[src/rtl/mem_lsu.sv]
// mem_lsu: load/store unit driving a single data bus, with sub-word read-modify-write and bus timeout
module mem_lsu #(
    parameter int unsigned TIMEOUT_CYCLES = 255
) (
    input  logic        clk,
    input  logic        rst,
    input  logic        r_mem_enable_i,
    input  logic        w_mem_enable_i,
    input  logic [31:0] r_mem_addr_i,
    input  logic [31:0] w_mem_addr_i,
    input  logic [31:0] w_mem_data_i,
    input  logic [2:0]  data_type_i,
    input  logic        mem_w_reg_enable_i,
    input  logic [4:0]  w_reg_addr_i,
    output logic [31:0] bus_addr_o,
    output logic        bus_req_o,
    output logic        bus_we_o,
    output logic [31:0] bus_wdata_o,
    input  logic [31:0] bus_rdata_i,
    input  logic        bus_ack_i,
    output logic        w_reg_enable_o,
    output logic [4:0]  w_reg_addr_o,
    output logic [31:0] w_reg_data_o,
    output logic        stall_o,
    output logic        misalign_o,
    output logic        bus_err_o
);
    localparam int CW = $clog2(TIMEOUT_CYCLES + 1);

    typedef enum logic [1:0] {IDLE, RD, WR, WB} state_t;

    state_t        state_q, state_d;
    logic [31:0]   addr_q, addr_d;
    logic [31:0]   word_q, word_d;
    logic [2:0]    type_q, type_d;
    logic          store_q, store_d;
    logic          wen_q, wen_d;
    logic [4:0]    rd_q, rd_d;
    logic [CW-1:0] cnt_q, cnt_d;
    logic          mis_q, mis_d;
    logic          err_q, err_d;

    logic        req_in, in_byte, in_half, in_word, misaligned, accept, timeout, sgn;
    logic [31:0] in_addr, mask, merged, lane, load_val;
    logic [4:0]  sh;

    // request decode, sub-word lane merge for stores and lane extraction for loads
    always_comb begin
        req_in     = r_mem_enable_i | w_mem_enable_i;
        in_addr    = w_mem_enable_i ? w_mem_addr_i : r_mem_addr_i;
        in_byte    = data_type_i[1:0] == 2'b01;
        in_half    = data_type_i[1:0] == 2'b10;
        in_word    = !in_byte && !in_half;
        misaligned = (in_half && in_addr[0]) || (in_word && |in_addr[1:0]);
        accept     = state_q == IDLE && req_in && !misaligned;
        timeout    = cnt_q == CW'(TIMEOUT_CYCLES - 1);
        sh         = {addr_q[1:0], 3'b000};
        mask       = type_q[1:0] == 2'b01 ? 32'h0000_00FF << sh :
                     type_q[1:0] == 2'b10 ? 32'h0000_FFFF << sh : 32'hFFFF_FFFF;
        merged     = (bus_rdata_i & ~mask) | ((word_q << sh) & mask);
        lane       = word_q >> sh;
        sgn        = !type_q[2];
        load_val   = type_q[1:0] == 2'b01 ? {{24{sgn & lane[7]}}, lane[7:0]} :
                     type_q[1:0] == 2'b10 ? {{16{sgn & lane[15]}}, lane[15:0]} : word_q;
    end

    // next-state logic: accept in IDLE, read then write for sub-word stores, timeout per bus phase
    always_comb begin
        state_d = state_q;
        addr_d  = addr_q;
        word_d  = word_q;
        type_d  = type_q;
        store_d = store_q;
        wen_d   = wen_q;
        rd_d    = rd_q;
        cnt_d   = cnt_q;
        mis_d   = 1'b0;
        err_d   = 1'b0;
        case (state_q)
            IDLE: begin
                mis_d = req_in && misaligned;
                if (accept) begin
                    addr_d  = in_addr;
                    word_d  = w_mem_data_i;
                    type_d  = data_type_i;
                    store_d = w_mem_enable_i;
                    wen_d   = mem_w_reg_enable_i;
                    rd_d    = w_reg_addr_i;
                    cnt_d   = '0;
                    state_d = (w_mem_enable_i && in_word) ? WR : RD;
                end
            end
            RD: begin
                if (bus_ack_i) begin
                    word_d  = store_q ? merged : bus_rdata_i;
                    cnt_d   = '0;
                    state_d = store_q ? WR : WB;
                end else if (timeout) begin
                    err_d   = 1'b1;
                    state_d = IDLE;
                end else begin
                    cnt_d = cnt_q + 1'b1;
                end
            end
            WR: begin
                if (bus_ack_i) begin
                    state_d = IDLE;
                end else if (timeout) begin
                    err_d   = 1'b1;
                    state_d = IDLE;
                end else begin
                    cnt_d = cnt_q + 1'b1;
                end
            end
            default: state_d = IDLE;
        endcase
    end

    // state and latched transaction fields
    always_ff @(posedge clk) begin
        if (rst) begin
            state_q <= IDLE;
            addr_q  <= '0;
            word_q  <= '0;
            type_q  <= '0;
            store_q <= 1'b0;
            wen_q   <= 1'b0;
            rd_q    <= '0;
            cnt_q   <= '0;
            mis_q   <= 1'b0;
            err_q   <= 1'b0;
        end else begin
            state_q <= state_d;
            addr_q  <= addr_d;
            word_q  <= word_d;
            type_q  <= type_d;
            store_q <= store_d;
            wen_q   <= wen_d;
            rd_q    <= rd_d;
            cnt_q   <= cnt_d;
            mis_q   <= mis_d;
            err_q   <= err_d;
        end
    end

    assign bus_req_o      = state_q == RD || state_q == WR;
    assign bus_we_o       = state_q == WR;
    assign bus_addr_o     = bus_req_o ? {addr_q[31:2], 2'b00} : 32'h0;
    assign bus_wdata_o    = bus_we_o ? word_q : 32'h0;
    assign w_reg_enable_o = state_q == WB && wen_q && |rd_q;
    assign w_reg_addr_o   = state_q == WB ? rd_q : 5'h0;
    assign w_reg_data_o   = state_q == WB ? load_val : 32'h0;
    assign stall_o        = bus_req_o || accept;
    assign misalign_o     = mis_q;
    assign bus_err_o      = err_q;
endmodule

[config.mk]
export PLATFORM = ihp-sg13g2
export DESIGN_NAME = mem_lsu
export DESIGN_NICKNAME = d
export VERILOG_FILES = /design/src/rtl/mem_lsu.sv
export SDC_FILE = /design/constraint.sdc
export NUM_CORES = 1
export LEC_CHECK = 0
export BUFFER_PORTS_ARGS = -buffer_cell sg13g2_buf_2
export CORE_AREA = 24 24 177 180
export CTS_CLUSTER_DIAMETER = 150
export DETAILED_ROUTE_END_ITERATION = 8
export DIE_AREA = 0 0 201 204
export GPL_TIMING_DRIVEN = 0
export HOLD_SLACK_MARGIN = 0.06
export PLACE_DENSITY = 0.86
export SYNTH_ARGS = -nofsm -noshare
export SYNTH_HDL_FRONTEND = slang
export SYNTH_SLANG_ARGS = --single-unit
export TNS_END_PERCENT = 20
[constraint.sdc]
create_clock -name clk -period 1.65 [get_ports clk]
set_clock_uncertainty 0.1 [all_clocks]
set_input_delay 0.2475 -clock clk [delete_from_list [all_inputs] [get_ports clk]]
set_output_delay 0.2475 -clock clk [all_outputs]
set_load 0.02 [all_outputs]
==> load_flow_metrics.sql, run 1 <==
INSERT INTO impl_metrics (metric_group, metric, value, unit) VALUES
('pwr', 'swShare', '0.267', ''),
('sta', 'setup_viol', '65', ''),
('floorplanning', 'placementRows', '40', ''),
('sta', 'setup_slack', '-307', 'ps'),
('sta', 'final-max-slew-violation-count', '0', ''),
('placement', 'dpl.cell_count', '1327', ''),
('pwr', 'clockPowerShare', '0.279', ''),
('sta', 'maxSlewHeadroom', '0.886', ''),
('grt', 'grt_util_all_layers', '0.138', ''),
('yosys', 'sequential_to_total_area_share_from_yosys_stat', '0.338', ''),
('final_layout', 'final_nets', '1541', ''),
('final_layout', 'final-instance-count-excl-fill', '1407', ''),
('grt', 'antenna_violations_before_repair', '0', ''),
('pwr', 'power.total', '7.82', 'mW'),
('sta', 'setup_repair_after_global_routing_missed_its_margin', 'true', ''),
('floorplanning', 'design.die.area', '41000', 'sq um'),
('drt', 'avgViaCountPerCell', '6.58', ''),
('worst_setup_path', 'path_class', 'reg -> out', ''),
('clocking', 'cts.root.buffer_cell', 'sg13g2_buf_8', ''),
('status', 'status', 'finished, violations left', ''),
('worst_setup_path', 'critical_path_peak_fanout', '6', ''),
('grt', 'grt_start_max_net_pins', '17', ''),
('min_path', 'timing.hold.worst.class', 'in -> reg', ''),
('final_layout', 'n_antenna_cell', '0', ''),
('worst_setup_path', 'worst-r2r-setup-slack', '-50', 'ps'),
('final_layout', 'ff_latch_area', '4220', 'sq um'),
('worst_setup_path', 'worst-endpoint-required', '1300', 'ps'),
('yosys', 'netlist_area', '12400', 'sq um'),
('pwr', 'power_density', '408', 'nW/um^2'),
('pwr', 'switching_power', '2.09', 'mW'),
('drt', 'wire_per_inst', '33.9', 'um'),
('yosys', 'ys_warn_count', '1', ''),
('clocking', 'cts_buffers', '17', ''),
('placement', 'buffer_ports.inserted', '243', ''),
('grt', 'first_global_vias', '8360', ''),
('drt', 'drc_errors', '0', ''),
('sta', 'tightestPinTransition', '287', 'ps'),
('final_layout', 'drive_above_1_share', '0.318', ''),
('drt', 'topRoutingLayerUsed', 'Metal5', ''),
('yosys', 'post_synth.cell_area_avg', '13.5', 'sq um'),
('sta', 'min_tclk_post_route', '1960', 'ps'),
('yosys', 'synthCells', '922', ''),
('min_path', 'timing.hold.worst_path_depth', '4', ''),
('pwr', 'irDropWorstVdd', '8.55', 'mV'),
('pwr', 'comb_power_share', '0.301', ''),
('grt', 'wire_length_of_the_first_global_routing_pass', '62900', 'um'),
('floorplanning', 'floorplan.tapcells', '0', ''),
('sta', 'finalCritPeriodShare', '1.19', ''),
('floorplanning', 'design.core.area', '23100', 'sq um'),
('yosys', 'post_synthesis_cell_type_count', '39', ''),
('worst_setup_path', 'worstRegToRegCells', '10', ''),
('sta', 'fin_setup_tns', '-9920', 'ps'),
('clocking', 'register_clock_pin_slew_on_the_reported_worst_setup_and_hold_paths', '30', 'ps'),
('drt', 'ant_nets', '0', ''),
('clocking', 'htree_num_levels', '4', ''),
('sta', 'drv_fanout', '1', ''),
('sta', 'hold_ws', '114', 'ps'),
('floorplanning', 'initial_utilization', '0.539', ''),
('floorplanning', 'die-height', '204', 'um'),
('drt', 'drt_first_iter_violations', '1149', ''),
('status', 'violated_checks', 'fanout limit, setup timing', ''),
('yosys', 'postSynthRegisterBits', '86', ''),
('worst_setup_path', 'startpoint_of_the_worst_register_to_register_path', 'addr_q[1]$_SDFFE_PP0P_', ''),
('floorplanning', 'design.portCount', '249', ''),
('clocking', 'clock_tree_from_tritoncts', 'done', ''),
('pwr', 'power.sequential.fraction', '0.420', ''),
('final_layout', 'synthToLayoutAreaGrowth', '53.9', '%'),
('final_layout', 'num-fill-cells', '808', ''),
('final_layout', 'multiInputGateArea', '7230', 'sq um'),
('final_layout', 'fin_util', '0.830', ''),
('floorplanning', 'die_width', '201', 'um');
## per-layer routing
| layer | track usage | vias to the layer above |
|---|---|---|
| Metal3 | 0.215 | 885 |
| Metal2 | 0.334 | 4231 |
| Metal4 | 0.0147 | 41 |
| Metal1 | - | 4101 |
| Metal5 | 0 | - |
## state kept, by name, summed over array words and instances (netlist names)
name	flops
bus_err_o	1
addr_q	32
word_q	32
cnt_q	8
misalign_o	1
store_q	1
type_q	3
wen_q	1
rd_q	5
state_q	2
## Yosys cell counts
library cell	instances	area [sq um]
sg13g2_buf_8	4	94.3
sg13g2_nor2b_1	22	200
sg13g2_xnor2_1	1	14.5
sg13g2_o21ai_1	62	562
sg13g2_inv_1	46	250
sg13g2_nor3_1	44	399
sg13g2_a21oi_1	90	816
sg13g2_and3_1	1	12.7
sg13g2_inv_2	1	7.26
sg13g2_buf_2	32	290
sg13g2_nor2b_2	1	12.7
sg13g2_nor2_1	94	682
sg13g2_or2_1	14	127
sg13g2_nor4_2	1	21.8
sg13g2_a21o_1	26	330
sg13g2_and4_1	4	58.1
sg13g2_and3_2	1	12.7
sg13g2_nand2_1	58	421
sg13g2_buf_1	66	479
sg13g2_mux4_1	1	38.1
sg13g2_mux2_1	65	1180
sg13g2_nand3b_1	1	12.7
sg13g2_nand3_1	22	200
sg13g2_a21oi_2	9	131
sg13g2_nand4_1	2	21.8
sg13g2_dfrbpq_1	86	4210
sg13g2_tielo	1	7.26
sg13g2_a22oi_1	20	217
sg13g2_nor4_1	12	131
sg13g2_nand2b_1	7	63.5
sg13g2_buf_4	6	87.1
sg13g2_a221oi_1	30	435
sg13g2_or3_1	10	127
sg13g2_tiehi	1	7.26
sg13g2_buf_16	1	45.4
sg13g2_and2_1	77	699
sg13g2_or4_1	1	14.5
sg13g2_nor3_2	1	16.3
sg13g2_nor2_2	1	10.9
## power groups by stage
stage | registers, mW | logic (mW) | clock network [mW]
6_report | 3.28 | 2.35 | 2.18
4_1_cts | 3.27 | 2.01 | 2.19
2_1_floorplan | 3.23 | 1.11 | 0
3_5_place_dp | 3.28 | 1.69 | 0
5_1_grt | 3.30 | 2.49 | 2.28
3_3_place_gp | 3.27 | 1.55 | 0
## worst min path at each step
stage / from / to / slack, ps
finish: w_mem_data_i[25] / word_q[25]$_SDFFE_PP0P_ / 110
global route: w_mem_data_i[24] / word_q[24]$_SDFFE_PP0P_ / 100
CTS: w_mem_data_i[26] / word_q[26]$_SDFFE_PP0P_ / 90
detailed placement: cnt_q[5]$_SDFFE_PP0P_ / cnt_q[5]$_SDFFE_PP0P_ / 190
global placement: cnt_q[5]$_SDFFE_PP0P_ / cnt_q[5]$_SDFFE_PP0P_ / 190
floorplan: cnt_q[5]$_SDFFE_PP0P_ / cnt_q[5]$_SDFFE_PP0P_ / 160
## worst max-delay path: stages (launching register included)
cell and delay, ps:
sg13g2_dfrbpq_2 190, sg13g2_buf_8 80, sg13g2_buf_16 80, sg13g2_buf_16 70, sg13g2_buf_16 70, sg13g2_buf_16 70, sg13g2_buf_16 70, sg13g2_nand2b_1 40
sg13g2_o21ai_1 100, sg13g2_o21ai_1 190, sg13g2_a21oi_2 100, sg13g2_a21oi_2 120, sg13g2_buf_8 110
## kinds of logic (layout without fill, tap and decap cells)
| family | after synthesis | count (layout) | synth area share |
|---|---|---|---|
| AND/OR/NAND/NOR | 374 | 374 | 0.260 |
| AO/OA/AOI/OAI | 237 | 237 | 0.200 |
| other | 2 | 88 | 0.00117 |
| multiplexers | 66 | 66 | 0.0978 |
| flip-flops | 86 | 86 | 0.338 |
| XOR/XNOR | 1 | 1 | 0.00117 |
| buffers and inverters | 156 | 555 | 0.101 |
## what timing repair did
action	4_1_cts	5_1_grt
endpoints found under the setup margin	125	155
hold buffers	10	0
hold endpoints to repair	10	0
pin swaps	26	38
gates resized for setup	131	131
setup buffers	31	21
## through the flow
stage,setup WS [ps],instance area [sq um]
4_1_cts,-195,18000
3_5_place_dp,-443,15800
5_1_grt,-334,19200
3_3_place_gp,-59.6,15300
6_report,-307,19200
2_1_floorplan,226,13100
## area by class of cell
class                           count  area share
Multi-Input combinational cell    678       0.377
Timing Repair Buffer              377       0.250
Sequential cell                    86       0.220
Buffer                            104      0.0628
Clock buffer                       17      0.0391
Tie cell                           88      0.0333
Inverter                           47      0.0140
Clock inverter                     10     0.00284
## cell usage in the layout, fill, tap and decap left out, types with 4 or more instances in the layout
master,count
sg13g2_buf_2,235
sg13g2_buf_1,120
sg13g2_nor2_1,87
sg13g2_tiehi,86
sg13g2_buf_8,83
sg13g2_dfrbpq_1,81
sg13g2_and2_1,73
sg13g2_mux2_1,65
sg13g2_a21oi_1,63
sg13g2_o21ai_1,62
sg13g2_inv_1,52
sg13g2_nand2_1,52
sg13g2_nor3_1,43
sg13g2_a21oi_2,36
sg13g2_a221oi_1,30
sg13g2_buf_16,29
sg13g2_a21o_1,26
sg13g2_nand3_1,22
sg13g2_buf_4,21
sg13g2_a22oi_1,20
sg13g2_or2_1,14
sg13g2_nor2b_1,13
sg13g2_nor2b_2,10
sg13g2_or3_1,10
sg13g2_nor4_1,10
sg13g2_dlygate4sd3_1,10
sg13g2_nor2_2,8
sg13g2_nand2b_1,7
sg13g2_nand2_2,6
sg13g2_dfrbpq_2,5
sg13g2_and2_2,4
sg13g2_inv_2,4
sg13g2_and4_1,4
Note: power is estimated with default switching activity, not from simulation.
==> run 2, diff against run 1 <==
--- a/config.mk
+++ b/config.mk
@@ -7,12 +7,13 @@
 export LEC_CHECK = 0
 export BUFFER_PORTS_ARGS = -buffer_cell sg13g2_buf_2
 export CORE_AREA = 24 24 177 180
-export CTS_CLUSTER_DIAMETER = 150
 export DETAILED_ROUTE_END_ITERATION = 8
 export DIE_AREA = 0 0 201 204
 export GPL_TIMING_DRIVEN = 0
 export HOLD_SLACK_MARGIN = 0.06
 export PLACE_DENSITY = 0.86
+export SETUP_SLACK_MARGIN = 0.02
+export SLEW_MARGIN = 20
 export SYNTH_ARGS = -nofsm -noshare
 export SYNTH_HDL_FRONTEND = slang
 export SYNTH_SLANG_ARGS = --single-unit
==> run 2 against run 1 <==
Compared with the run above:
- the run still ends with fanout limit, setup timing unresolved
- worst setup slack improved by 15 ps
- worst hold slack got worse by 1.8 ps
- sequential share of layout area shrank 0.20 points
- via count increased by 0.50%
- clock power barely moved
- largest power group unchanged
==> load_flow_metrics.sql, run 2 (synthesized netlist as in run 1, its figures left out) <==
INSERT INTO impl_metrics (metric_group, metric, value, unit) VALUES
('worst_setup_path', 'critical_path_arrival', '1590', 'ps'),
('worst_setup_path', 'startpoint_of_the_worst_register_to_register_path', 'addr_q[1]$_SDFFE_PP0P_', ''),
('placement', 'dp_hpwl', '32600', 'um'),
('clocking', 'clock_tree_from_tritoncts', 'done', ''),
('clocking', 'cts.root.buffer_cell', 'sg13g2_buf_8', ''),
('sta', 'setup_viol', '66', ''),
('floorplanning', 'design.core.area', '23100', 'sq um'),
('grt', 'antenna_violations_before_repair', '0', ''),
('floorplanning', 'placementRows', '40', ''),
('min_path', 'worstHoldEndpoint', 'word_q[24]$_SDFFE_PP0P_', ''),
('drt', 'metal4_wirelength', '6450', 'um'),
('sta', 'min_tclk_post_route', '1940', 'ps'),
('drt', 'iteration_count_of_the_initial_detailed_routing_pass', '5', ''),
('placement', 'dpl.cell_count', '1327', ''),
('grt', 'first_global_vias', '8498', ''),
('floorplanning', 'design.portCount', '249', ''),
('min_path', 'hold_path_startpoint', 'w_mem_data_i[24]', ''),
('clocking', 'clk_buf_depth', '2', ''),
('drt', 'drc_errors', '0', ''),
('final_layout', 'final-instance-count-excl-fill', '1409', ''),
('sta', 'setup_slack', '-292', 'ps'),
('floorplanning', 'die_width', '201', 'um'),
('status', 'status', 'finished, violations left', ''),
('floorplanning', 'die-height', '204', 'um'),
('pwr', 'power_leakage', '457', 'nW'),
('worst_setup_path', 'cp-start-kind', 'flop', ''),
('clocking', 'register_clock_pin_slew_on_the_reported_worst_setup_and_hold_paths', '30', 'ps'),
('worst_setup_path', 'worstRegToRegCells', '13', ''),
('grt', 'grt_start_max_net_pins', '17', ''),
('clocking', 'cts_buffers', '17', ''),
('drt', 'route.final.wire_length', '48600', 'um'),
('drt', 'avgViaCountPerCell', '6.60', ''),
('worst_setup_path', 'critical_path_peak_fanout', '5', ''),
('sta', 'setup_repair_after_global_routing_missed_its_margin', 'true', ''),
('final_layout', 'post-route-cell-area', '19300', 'sq um'),
('drt', 'route.vias.total', '9304', ''),
('min_path', 'timing.hold.worst_path_depth', '4', ''),
('drt', 'ant_nets', '0', ''),
('final_layout', 'reg_top3', 'addr_q x32, word_q x32, cnt_q x8', ''),
('status', 'violated_checks', 'fanout limit, setup timing', ''),
('pwr', 'irDropWorstVdd', '6.07', 'mV'),
('flow_run', 'maxCapViolCount', '0', ''),
('floorplanning', 'initial_utilization', '0.539', ''),
('drt', 'wire_per_inst', '34.5', 'um'),
('grt', 'wire_length_of_the_first_global_routing_pass', '63300', 'um'),
('final_layout', 'mostFrequentLayoutCell', 'sg13g2_buf_2', ''),
('final_layout', 'drive_above_1_share', '0.323', ''),
('sta', 'finalHoldViolations', '0', ''),
('sta', 'tightestPinTransition', '286', 'ps'),
('drt', 'wirelength_metal2', '22100', 'um'),
('sta', 'maxSlewHeadroom', '0.886', ''),
('worst_setup_path', 'worst-endpoint-required', '1300', 'ps'),
('grt', 'grt_util_all_layers', '0.138', ''),
('final_layout', 'final_nets', '1543', ''),
('floorplanning', 'design.die.area', '41000', 'sq um'),
('clocking', 'insertion_delay', '300', 'ps'),
('drt', 'drt_first_iter_violations', '1130', ''),
('worst_setup_path', 'setup.worst_path.end_class', 'primary output', ''),
('sta', 'final-max-slew-violation-count', '0', ''),
('final_layout', 'n_antenna_cell', '0', ''),
('sta', 'drv_fanout', '1', ''),
('worst_setup_path', 'path_class', 'reg -> out', ''),
('placement', 'gp_congestion', '0.602', ''),
('min_path', 'timing.hold.worst.class', 'in -> reg', ''),
('sta', 'fmax', '515', 'MHz'),
('grt', 'gr-total-overflow', '0', ''),
('final_layout', 'most_frequent_cells_in_the_layout', 'sg13g2_buf_2, sg13g2_buf_1, sg13g2_buf_8, sg13g2_nor2_1, sg13g2_tiehi', ''),
('placement', 'place_area', '15800', 'sq um'),
('floorplanning', 'floorplan.tapcells', '0', ''),
('clocking', 'htree_num_levels', '4', ''),
('placement', 'pre_cts_ws', '-443', 'ps'),
('clocking', 'numClockSinks', '86', ''),
('sta', 'finalCritPeriodShare', '1.18', ''),
('placement', 'buffer_ports.inserted', '243', ''),
('worst_setup_path', 'worst-r2r-setup-slack', '-60', 'ps'),
('drt', 'metal3_wirelength', '19900', 'um'),
('pwr', 'power_density', '407', 'nW/um^2'),
('final_layout', 'synthToLayoutAreaGrowth', '55.2', '%'),
('worst_setup_path', 'rr_endpoint', 'word_q[22]$_SDFFE_PP0P_', '');
==> run 2: power by group <==
group	internal (mW)	total [mW]	switching [mW]
clock network	1.47	2.19	0.715
logic	1.14	2.40	1.26
registers	3.14	3.28	0.141
==> run 2: critical path, cell delays in order, from the launching register on <==
cell             delay [ps]
sg13g2_dfrbpq_2         190
sg13g2_buf_8             80
sg13g2_buf_16            70
sg13g2_mux2_1           150
sg13g2_a22oi_1           80
sg13g2_or3_1            180
sg13g2_a21oi_2          120
sg13g2_buf_2            120
sg13g2_buf_2             80
sg13g2_a21o_1           110
sg13g2_buf_8            100
==> run 2: metal layers <==
layer,part of all wire,vias up,global-route usage
Metal5,0.0032,-,0
Metal4,0.13,21,0.0201
Metal3,0.41,868,0.216
Metal2,0.45,4305,0.330
Metal1,-,4110,-
==> run 2: metrics by stage <==
step | hold slack (ps) | total power [mW] | setup TNS, ps | utilization
after global placement | 186 | 4.82 | -1120 | 0.662
after CTS | 90.9 | 7.46 | -6490 | 0.779
after floorplan | 165 | 4.34 | 0 | -
after detailed placement | 187 | 4.97 | -34130 | 0.686
after global routing | 98.8 | 8.10 | -13720 | 0.837
final | 112 | 7.87 | -9120 | 0.837
==> run 2: layout make-up <==
| cell class | instances | area (sq um) |
|---|---|---|
| Buffer | 106 | 1210 |
| Clock buffer | 17 | 749 |
| Clock inverter | 10 | 54.4 |
| Fill cell | 762 | 3760 |
| Inverter | 47 | 272 |
| Multi-Input combinational cell | 678 | 7230 |
| Sequential cell | 86 | 4220 |
| Tie cell | 88 | 639 |
| Timing Repair Buffer | 377 | 4950 |
==> run 2: repair_timing <==
| item | CTS | global route |
|---|---|---|
| pin swaps | 23 | 38 |
| hold buffers | 10 | 0 |
| setup endpoints to repair | 130 | 158 |
| gates resized for setup | 129 | 150 |
| setup buffers | 35 | 18 |
| hold endpoints to repair | 10 | 0 |
==> run 2: how the worst max path moves through the flow <==
stage,start,endpoint,slack (ps)
after global routing,addr_q[1]$_SDFFE_PP0P_,w_reg_data_o[21],-330
after floorplan,addr_q[1]$_SDFFE_PP0P_,w_reg_data_o[2],230
after detailed placement,state_q[1]$_SDFFE_PP0P_,bus_addr_o[21],-440
after global placement,state_q[1]$_SDFFE_PP0P_,bus_addr_o[8],-60
after CTS,addr_q[1]$_SDFFE_PP0P_,w_reg_data_o[26],-200
final,addr_q[1]$_SDFFE_PP0P_,w_reg_data_o[21],-290
==> run 3, diff against run 2 <==
--- a/config.mk
+++ b/config.mk
@@ -12,6 +12,7 @@
 export GPL_TIMING_DRIVEN = 0
 export HOLD_SLACK_MARGIN = 0.06
 export PLACE_DENSITY = 0.86
+export RECOVER_POWER = 100
 export SETUP_SLACK_MARGIN = 0.02
 export SLEW_MARGIN = 20
 export SYNTH_ARGS = -nofsm -noshare
==> run 3 against run 2 <==
Compared with the run above:
- the flow still finishes with violations (fanout limit, setup timing)
- sequential power hardly changed
- design area down 0.30%
- global-route usage did not move
- flip-flop and latch count did not move
==> load_flow_metrics.sql, run 3 (synthesized netlist as in run 1, its figures left out) <==
INSERT INTO impl_metrics (metric_group, metric, value, unit) VALUES
('status', 'status', 'finished, violations left', ''),
('status', 'violated_checks', 'fanout limit, setup timing', ''),
('flow_run', 'maxCapViolCount', '0', ''),
('final_layout', 'drive_above_1_share', '0.303', ''),
('sta', 'finalHoldViolations', '0', ''),
('final_layout', 'fin_util', '0.835', ''),
('grt', 'grt_start_max_net_pins', '17', ''),
('sta', 'setup_viol', '80', ''),
('placement', 'gp_congestion', '0.602', ''),
('floorplanning', 'design.core.area', '23100', 'sq um'),
('final_layout', 'post-route-cell-area', '19300', 'sq um'),
('worst_setup_path', 'worst-endpoint-required', '1300', 'ps'),
('pwr', 'comb_power_share', '0.303', ''),
('floorplanning', 'floorplan.tapcells', '0', ''),
('floorplanning', 'die_width', '201', 'um'),
('pwr', 'clockPowerShare', '0.278', ''),
('worst_setup_path', 'cp-start-kind', 'flop', ''),
('pwr', 'power_report.internal_total', '5.74', 'mW'),
('pwr', 'irDropWorstVdd', '7.77', 'mV'),
('placement', 'pre_cts_ws', '-443', 'ps'),
('drt', 'iteration_count_of_the_initial_detailed_routing_pass', '5', ''),
('clocking', 'insertion_delay', '300', 'ps'),
('placement', 'dp_hpwl', '32600', 'um'),
('pwr', 'swShare', '0.268', ''),
('pwr', 'power.total', '7.85', 'mW'),
('pwr', 'power_leakage', '457', 'nW'),
('drt', 'wire_per_inst', '34.4', 'um'),
('clocking', 'numClockSinks', '86', ''),
('final_layout', 'reg_top3', 'addr_q x32, word_q x32, cnt_q x8', ''),
('drt', 'drt_first_iter_violations', '1146', ''),
('clocking', 'clk_buf_depth', '2', ''),
('sta', 'fmax', '513', 'MHz'),
('worst_setup_path', 'path_class', 'reg -> out', ''),
('floorplanning', 'placementRows', '40', ''),
('grt', 'antenna_violations_before_repair', '0', ''),
('placement', 'place_area', '15800', 'sq um'),
('final_layout', 'n_antenna_cell', '0', ''),
('sta', 'min_tclk_post_route', '1950', 'ps'),
('sta', 'maxSlewHeadroom', '0.887', ''),
('drt', 'drc_errors', '0', ''),
('worst_setup_path', 'setup.worst_path.end_class', 'primary output', ''),
('drt', 'route.final.wire_length', '48500', 'um'),
('sta', 'setup_repair_after_global_routing_missed_its_margin', 'true', ''),
('pwr', 'power.sequential.fraction', '0.418', ''),
('sta', 'drv_fanout', '1', ''),
('floorplanning', 'die-height', '204', 'um'),
('grt', 'wire_length_of_the_first_global_routing_pass', '63300', 'um'),
('clocking', 'htree_num_levels', '4', ''),
('clocking', 'register_clock_pin_slew_on_the_reported_worst_setup_and_hold_paths', '30', 'ps'),
('sta', 'hold_ws', '111', 'ps'),
('sta', 'final-max-slew-violation-count', '0', ''),
('clocking', 'clock_tree_from_tritoncts', 'done', ''),
('final_layout', 'mostFrequentLayoutCell', 'sg13g2_buf_2', ''),
('grt', 'grt_util_all_layers', '0.138', ''),
('drt', 'ant_nets', '0', ''),
('floorplanning', 'initial_utilization', '0.539', ''),
('grt', 'first_global_vias', '8498', ''),
('worst_setup_path', 'critical_path_arrival', '1600', 'ps'),
('pwr', 'switching_power', '2.11', 'mW'),
('drt', 'route.vias.total', '9279', ''),
('final_layout', 'most_frequent_cells_in_the_layout', 'sg13g2_buf_2, sg13g2_buf_1, sg13g2_buf_8, sg13g2_nor2_1, sg13g2_tiehi', ''),
('pwr', 'power_density', '407', 'nW/um^2'),
('placement', 'buffer_ports.inserted', '243', ''),
('grt', 'gr-total-overflow', '0', ''),
('sta', 'tightestPinTransition', '284', 'ps'),
('sta', 'setup_slack', '-300', 'ps'),
('worst_setup_path', 'critical_path_peak_fanout', '8', ''),
('min_path', 'timing.hold.worst.class', 'in -> reg', ''),
('final_layout', 'num-fill-cells', '783', ''),
('floorplanning', 'design.portCount', '249', ''),
('final_layout', 'final_nets', '1543', ''),
('final_layout', 'synthToLayoutAreaGrowth', '54.8', '%'),
('floorplanning', 'design.die.area', '41000', 'sq um'),
('sta', 'finalCritPeriodShare', '1.18', ''),
('drt', 'avgViaCountPerCell', '6.59', ''),
('clocking', 'cts_buffers', '17', ''),
('clocking', 'cts.root.buffer_cell', 'sg13g2_buf_8', '');
-- run 3: cell count changes in the layout (fill, tap and decap cells not counted) --
cell,previous run,this run
sg13g2_dfrbpq_1,82,83
sg13g2_dfrbpq_2,4,3
sg13g2_buf_2,240,215
sg13g2_nor2_1,87,88
sg13g2_buf_1,113,139
sg13g2_buf_4,15,14
sg13g2_nor2_2,8,7
-- run 3: power by group through the flow --
stage               Sequential, mW  Combinational (mW)  Clock, mW
floorplan                     3.23                1.11          0
global placement              3.27                1.55          0
detailed placement            3.28                1.69          0
CTS                           3.27                2.00       2.19
global route                  3.30                2.51       2.28
finish                        3.28                2.38       2.18
-- run 3: worst paths after layout --
kind	start	endpoint	slack [ps]	cells past startpoint
worst max-delay path	addr_q[1]$_SDFFE_PP0P_	w_reg_data_o[23]	-300	10
worst min register to register	cnt_q[5]$_SDFFE_PP0P_	cnt_q[5]$_SDFFE_PP0P_	190	2
worst max register to register	state_q[1]$_SDFFE_PP0P_	word_q[0]$_SDFFE_PP0P_	-110	10
worst min-delay path	w_mem_data_i[24]	word_q[24]$_SDFFE_PP0P_	110	4
-- run 3: repair_timing --
action	4_1_cts	5_1_grt
setup buffers	35	18
endpoints found under the setup margin	130	158
pin swaps	23	38
gates cloned	0	0
hold buffers	10	0
gates resized for setup	129	150
endpoints found under the hold margin	10	0
-- run 3: per-stage QoR --
step	cells	setup TNS (ps)
after floorplan	1008	0
after global placement	1251	-1120
after detailed placement	1327	-34130
after CTS	1396	-6490
after global routing	1409	-19190
final	1409	-10810
-- run 3: routing by layer --
layer	vias up	wire length [um]	track usage
Metal1	4109	-	-
Metal5	-	144	0
Metal3	890	19900	0.216
Metal2	4262	21800	0.330
Metal4	18	6590	0.0201
-- run 3: area by class of cell --
| type | count | area (sq um) | area share |
|---|---|---|---|
| Timing Repair Buffer | 377 | 4920 | 0.255 |
| Multi-Input combinational cell | 678 | 7220 | 0.375 |
| Clock inverter | 10 | 54.4 | 0.00283 |
| Tie cell | 88 | 639 | 0.0332 |
| Clock buffer | 17 | 749 | 0.0389 |
| Sequential cell | 86 | 4220 | 0.219 |
| Buffer | 106 | 1190 | 0.0616 |
| Inverter | 47 | 272 | 0.0141 |
-- run 3: critical path, cell delays in order, from the launching register on --
cell and delay (ps):
sg13g2_dfrbpq_2 190, sg13g2_buf_8 80, sg13g2_buf_16 70, sg13g2_mux2_1 150
sg13g2_a22oi_1 80, sg13g2_or3_1 180, sg13g2_a21oi_2 120, sg13g2_buf_2 130
sg13g2_buf_8 90, sg13g2_a21o_1 110, sg13g2_buf_8 100
